===== config.mk =====
export PLATFORM = ihp-sg13g2
export DESIGN_NAME = pullit
export DESIGN_NICKNAME = d
export VERILOG_FILES = /design/src/rtl/pullit_pkg.sv /design/src/rtl/pullit_timeout.sv /design/src/rtl/pullit.sv
export SDC_FILE = /design/constraint.sdc
export NUM_CORES = 1
export LEC_CHECK = 0
export ABC_AREA = 0
export BUFFER_PORTS_ARGS = -buffer_cell sg13g2_buf_2
export CAP_MARGIN = 20
export CORE_MARGIN = 25
export CORE_UTILIZATION = 30
export CTS_BUF_LIST = sg13g2_buf_2 sg13g2_buf_4 sg13g2_buf_8
export CTS_CLUSTER_SIZE = 8
export DETAILED_ROUTE_END_ITERATION = 10
export GPL_TIMING_DRIVEN = 0
export SKIP_LAST_GASP = 1
export SYNTH_ARGS = -nofsm -noshare
export SYNTH_HDL_FRONTEND = slang
export SYNTH_SLANG_ARGS = --single-unit

===== constraint.sdc =====
create_clock -name clk -period 4.2 [get_ports clk]
set_input_delay 0.42 -clock clk [delete_from_list [all_inputs] [get_ports clk]]
set_output_delay 0.42 -clock clk [all_outputs]
set_load 0.03 [all_outputs]

===== src/rtl/pullit_pkg.sv =====
// Shared constants, state encoding and byte classification for the pullit parser.
package pullit_pkg;

    localparam logic [7:0] DEF_TRIG_HDR = 8'hFF;
    localparam logic [7:0] DEF_CYC_HDR  = 8'hBF;

    localparam int unsigned TRIG_W = 18;
    localparam int unsigned TIME_W = 36;
    localparam int unsigned BYTE_W = 6;

    localparam int unsigned TRIG_BYTES = 9;
    localparam int unsigned CYC_BYTES  = 3;

    typedef enum logic [1:0] {
        IDLE,
        TRIG,
        CYC,
        HOLD
    } state_t;

    function automatic logic is_data(input logic [7:0] b);
        return b[7:6] == 2'b00;
    endfunction

endpackage


===== src/rtl/pullit_timeout.sv =====
// Idle-clock counter used to abandon a stalled record; only present when PULLIT_TIMEOUT_EN is defined.
`ifdef PULLIT_TIMEOUT_EN
module pullit_timeout #(
    parameter int unsigned LIMIT = 1024
) (
    input  logic clk,
    input  logic rst,
    input  logic clear,
    input  logic run,
    output logic expired
);

    localparam int unsigned CW = $clog2(LIMIT + 1);

    logic [CW-1:0] count;

    always_ff @(posedge clk or posedge rst) begin
        if (rst) begin
            count <= '0;
        end else if (clear) begin
            count <= '0;
        end else if (run) begin
            count <= count + 1'b1;
        end
    end

    // Fires on the LIMIT-th consecutive idle clock.
    assign expired = run && (count == CW'(LIMIT - 1));

endmodule
`endif


===== src/rtl/pullit.sv =====
// pullit: re-frames the readout FIFO byte stream into trigger and cycle records.
// Defining PULLIT_TIMEOUT_EN adds an idle timeout inside a partially received record.
module pullit
    import pullit_pkg::*;
#(
    parameter logic [7:0]  TRIG_HDR = DEF_TRIG_HDR,
    parameter logic [7:0]  CYC_HDR  = DEF_CYC_HDR,
    parameter int unsigned ERRW     = 16,
    parameter int unsigned TIMEOUT  = 1024
) (
    input  logic              clk,
    input  logic              reset,
    input  logic [7:0]        fifo_data,
    input  logic              fifo_empty,
    output logic              fifo_rd,
    input  logic              out_ready,
    output logic              trig_valid,
    output logic              cycle_valid,
    output logic [TRIG_W-1:0] trignum,
    output logic [TIME_W-1:0] timenum,
    output logic [TRIG_W-1:0] cyclenum,
    output logic              err_pulse,
    output logic [ERRW-1:0]   err_count
);

    localparam logic [3:0] TRIG_LAST  = 4'(TRIG_BYTES - 1);
    localparam logic [3:0] CYC_LAST   = 4'(CYC_BYTES - 1);
    localparam logic [3:0] TIME_START = 4'(TRIG_W / BYTE_W);

    state_t      state, state_nxt;
    logic [3:0]  idx, idx_nxt;
    logic        err;
    logic        load_trig, load_time, load_cyc;
    logic        in_rec;
    logic        tmo_expired;
    logic [5:0]  payload;

    assign fifo_rd = !reset && !fifo_empty && (state != HOLD);
    assign in_rec  = (state == TRIG) || (state == CYC);
    assign payload = fifo_data[5:0];

`ifdef PULLIT_TIMEOUT_EN
    pullit_timeout #(
        .LIMIT(TIMEOUT)
    ) u_timeout (
        .clk    (clk),
        .rst    (reset),
        .clear  (fifo_rd || !in_rec),
        .run    (fifo_empty && in_rec),
        .expired(tmo_expired)
    );
`else
    logic unused_timeout;
    assign unused_timeout = ^TIMEOUT;
    assign tmo_expired    = 1'b0;
`endif

    always_comb begin
        state_nxt = state;
        idx_nxt   = idx;
        err       = 1'b0;
        load_trig = 1'b0;
        load_time = 1'b0;
        load_cyc  = 1'b0;
        unique case (state)
            IDLE: begin
                if (fifo_rd) begin
                    idx_nxt = '0;
                    if (fifo_data == TRIG_HDR)      state_nxt = TRIG;
                    else if (fifo_data == CYC_HDR)  state_nxt = CYC;
                    else                            err = 1'b1;
                end
            end
            TRIG, CYC: begin
                if (fifo_rd) begin
                    idx_nxt = '0;
                    if (fifo_data == TRIG_HDR) begin
                        err       = 1'b1;
                        state_nxt = TRIG;
                    end else if (fifo_data == CYC_HDR) begin
                        err       = 1'b1;
                        state_nxt = CYC;
                    end else if (is_data(fifo_data)) begin
                        if (state == TRIG) begin
                            load_trig = (idx < TIME_START);
                            load_time = !load_trig;
                            if (idx == TRIG_LAST) state_nxt = HOLD;
                            else                  idx_nxt   = idx + 1'b1;
                        end else begin
                            load_cyc = 1'b1;
                            if (idx == CYC_LAST) state_nxt = HOLD;
                            else                 idx_nxt   = idx + 1'b1;
                        end
                    end else begin
                        err       = 1'b1;
                        state_nxt = IDLE;
                    end
                end else if (tmo_expired) begin
                    err       = 1'b1;
                    state_nxt = IDLE;
                    idx_nxt   = '0;
                end
            end
            HOLD: begin
                if (out_ready) state_nxt = IDLE;
            end
            default: state_nxt = IDLE;
        endcase
    end

    always_ff @(posedge clk or posedge reset) begin
        if (reset) begin
            state       <= IDLE;
            idx         <= '0;
            trig_valid  <= 1'b0;
            cycle_valid <= 1'b0;
            trignum     <= '0;
            timenum     <= '0;
            cyclenum    <= '0;
            err_pulse   <= 1'b0;
            err_count   <= '0;
        end else begin
            state       <= state_nxt;
            idx         <= idx_nxt;
            err_pulse   <= err;
            trig_valid  <= (state_nxt == HOLD) && ((state == HOLD) ? trig_valid  : (state == TRIG));
            cycle_valid <= (state_nxt == HOLD) && ((state == HOLD) ? cycle_valid : (state == CYC));
            if (err && (err_count != '1)) err_count <= err_count + 1'b1;
            // Fields shift in from the top, so after a full record the first byte sits in the LSBs.
            if (load_trig) trignum  <= {payload, trignum[TRIG_W-1:BYTE_W]};
            if (load_time) timenum  <= {payload, timenum[TIME_W-1:BYTE_W]};
            if (load_cyc)  cyclenum <= {payload, cyclenum[TRIG_W-1:BYTE_W]};
        end
    end

endmodule


==> results.cfg <==
[final_layout]
final_area_um2 = 9030
nets = 465
multi_input_area_um2 = 2500
drive_gt1_frac = 0.285
n_antenna_cell = 0
fin_cells = 466
area_growth_syn_to_layout_pct = 21.8
nFillCells = 1514
seq_area_um2 = 4750
most-common-layout-cells = buf_2, dfrbpq_1, mux2_1
final_common_cell = buf_2

[clocking]
path_clk_slew_ps = 30
cts_tree = done
ctsResizeCount = 0
insertion_delay_ps = 240
htreeDepth = 4
clock-sinks = 97
root_buffer = buf_8
cts_buffer_depth = 2
cts_hold_buffers = 0
postCtsSetupBuffers = 0
numCtsBuffers = 17

[placement]
hpwl_mm = 12.6
dp_cells = 434
io_buffer_count = 103
place_area_um2 = 8540
gp_congestion = 0.547
post-place-ws_ps = 2120

[route]
dr_wl_metal3_mm = 7.45
vias = 2750
postRouteAntennaNets = 0
viasPerCell = 5.90
wl_per_cell_um = 33.8
top_layer_used = Metal4
drc_errors = 0
postRouteWirelength_mm = 15.7
drtIter0Drc = 130
dr.pass1.iters = 4
metal2_length_mm = 8.22
wl_metal4_um = 77

[grt]
grt_pass1_vias = 3073
grt_use_total = 0.0499
grt_max_degree = 17
grt-ovfl-total = 0
antenna_found_initial = 0
grt_pass1_wl_mm = 23.1

[sta]
setup_tns_ps = 0
hold_viol = 0
finalSetupViolations = 0
fin_skew_ps = 8.99
grt_setup_unrepaired = false
slew_headroom = 0.876
post-route-min-period_ps = 1850
min_period_over_period = 0.442
slew_viol_final = 0
hold_ws_ps = 295
drv_fanout = 1
tightest_slew_ps = 310
setup_slack_ps = 2350
fmax_mhz = 539

[critical_path]
critPathArrivalTime_ps = 1970
startpoint_type = flop
crit_required_ps = 4310
path_delay_family = buffers and inverters
worstSetupPathType = flop to flop
cpMaxStageDelayCell = buf_1
max_stage_delay_ps = 230
cpMostUsedCell = buf_1
cp_max_fo = 8
cp-end-kind = flop
critPathLaunch = state[0]
crit_chain = buf_2 -> buf_1 -> nor2b_1 -> nand2_1 -> a21oi_1 -> buf_4 -> buf_1 -> buf_2 -> buf_1 -> mux2_1
path_buf_inv = 6
r2r-start = state[0]

[yosys]
synth_mux_area_frac = 0.191
synth-seq-cells = 97
yosysWarnings = 1
ys_seq_area_frac = 0.641
ys_types = 31
synth_top_flop_cell = dfrbpq_1
avgSynthCellArea_um2 = 24.4
synth-simple-area-share = 0.0981
netlist.area_leader.share = 0.641
synth_comb_area_leader = multiplexers
synth_top_cell_by_area = dfrbpq_1
yosys-top-cells-area = dfrbpq_1, mux2_1, nand2_1
synth_cells = 304
synth_compound_area_frac = 0.0311
synthXorXnorAreaFrac = 0.0176
syn_area_um2 = 7410
synthesis.nets = 316

[power]
peakVddDrop_mv = 2.12
p_per_area_nw_per_um2 = 220
power.leakage_nw = 1000

[status]
violations = fanout limit
status = finished, violations left

[floorplanning]
die_y_um = 207
die-width_um = 207
start_util = 0.306
dieArea_um2 = 42900
core_area_um2 = 24300
nWellTaps = 0
rows = 41
io_pins = 104

[min_path]
hp-start = err_count[3]
min_path_type = flop to flop

[flow_run]
max_cap_violations = 0
==> routing by layer <==
metal | track usage | up-vias
Metal1 | - | 1466
Metal2 | 0.117 | 1262
Metal3 | 0.0855 | 22
Metal4 | 0.000208 | 0
Metal5 | 0 | -
==> final cells by class <==
type,count,share of cell area
clock inverter,15,0.00905
clock buffer,17,0.0444
sequential,97,0.526
multi-input combinational,189,0.277
timing repair buffer,130,0.125
buffer,10,0.0127
inverter,8,0.00482
==> sequential cells by signal (all words and copies together) (netlist names) <==
register	cells
cyclenum	18
trig_valid	1
err_count	16
trignum	18
err_pulse	1
cycle_valid	1
idx	4
state	2
timenum	36
==> synth_stat cells (4+ instances only) <==
| library cell | instances |
|---|---|
| dfrbpq_1 | 97 |
| mux2_1 | 78 |
| nand2_1 | 14 |
| nor2_1 | 12 |
| nand3_1 | 10 |
| a21oi_1 | 9 |
| and2_1 | 8 |
| inv_1 | 8 |
| nand4_1 | 8 |
| o21ai_1 | 7 |
| xnor2_1 | 7 |
| buf_2 | 6 |
| nand2b_1 | 5 |
| nor2b_1 | 4 |
==> power by group <==
part	switching (mW)	total [mW]	internal, mW
clock network	0.240	0.546	0.306
logic	0.0765	0.118	0.0417
registers	0.0252	1.33	1.30
==> final timing paths <==
| path | to | slack, ps | cells after the start |
|---|---|---|---|
| min in group asynchronous | err_count[9] | 560 | 3 |
| hold reg to reg | err_count[3] | 300 | 1 |
| setup reg to reg | timenum[14] | 2350 | 10 |
| hold / removal | err_count[3] | 300 | 1 |
| max in group asynchronous | timenum[22] | 2840 | 6 |
| setup / recovery | timenum[14] | 2350 | 10 |
==> stage by stage <==
| step | power [mW] | utilization |
|---|---|---|
| final | 1.99 | 0.372 |
| after global routing | 2.05 | 0.372 |
| after CTS | 2.00 | 0.372 |
| after detailed placement | 1.46 | 0.352 |
| after global placement | 1.46 | 0.344 |
| after floorplan | 1.40 | - |
==> cell families after synthesis <==
kind of cell / count (synthesis)
AOI/OAI and AO/OA: 23
xor gates and xnor gates: 9
buffers and inverters: 18
DFF: 97
muxes: 78
and+or+nand+nor: 79
(Power assumes the default switching activity.)
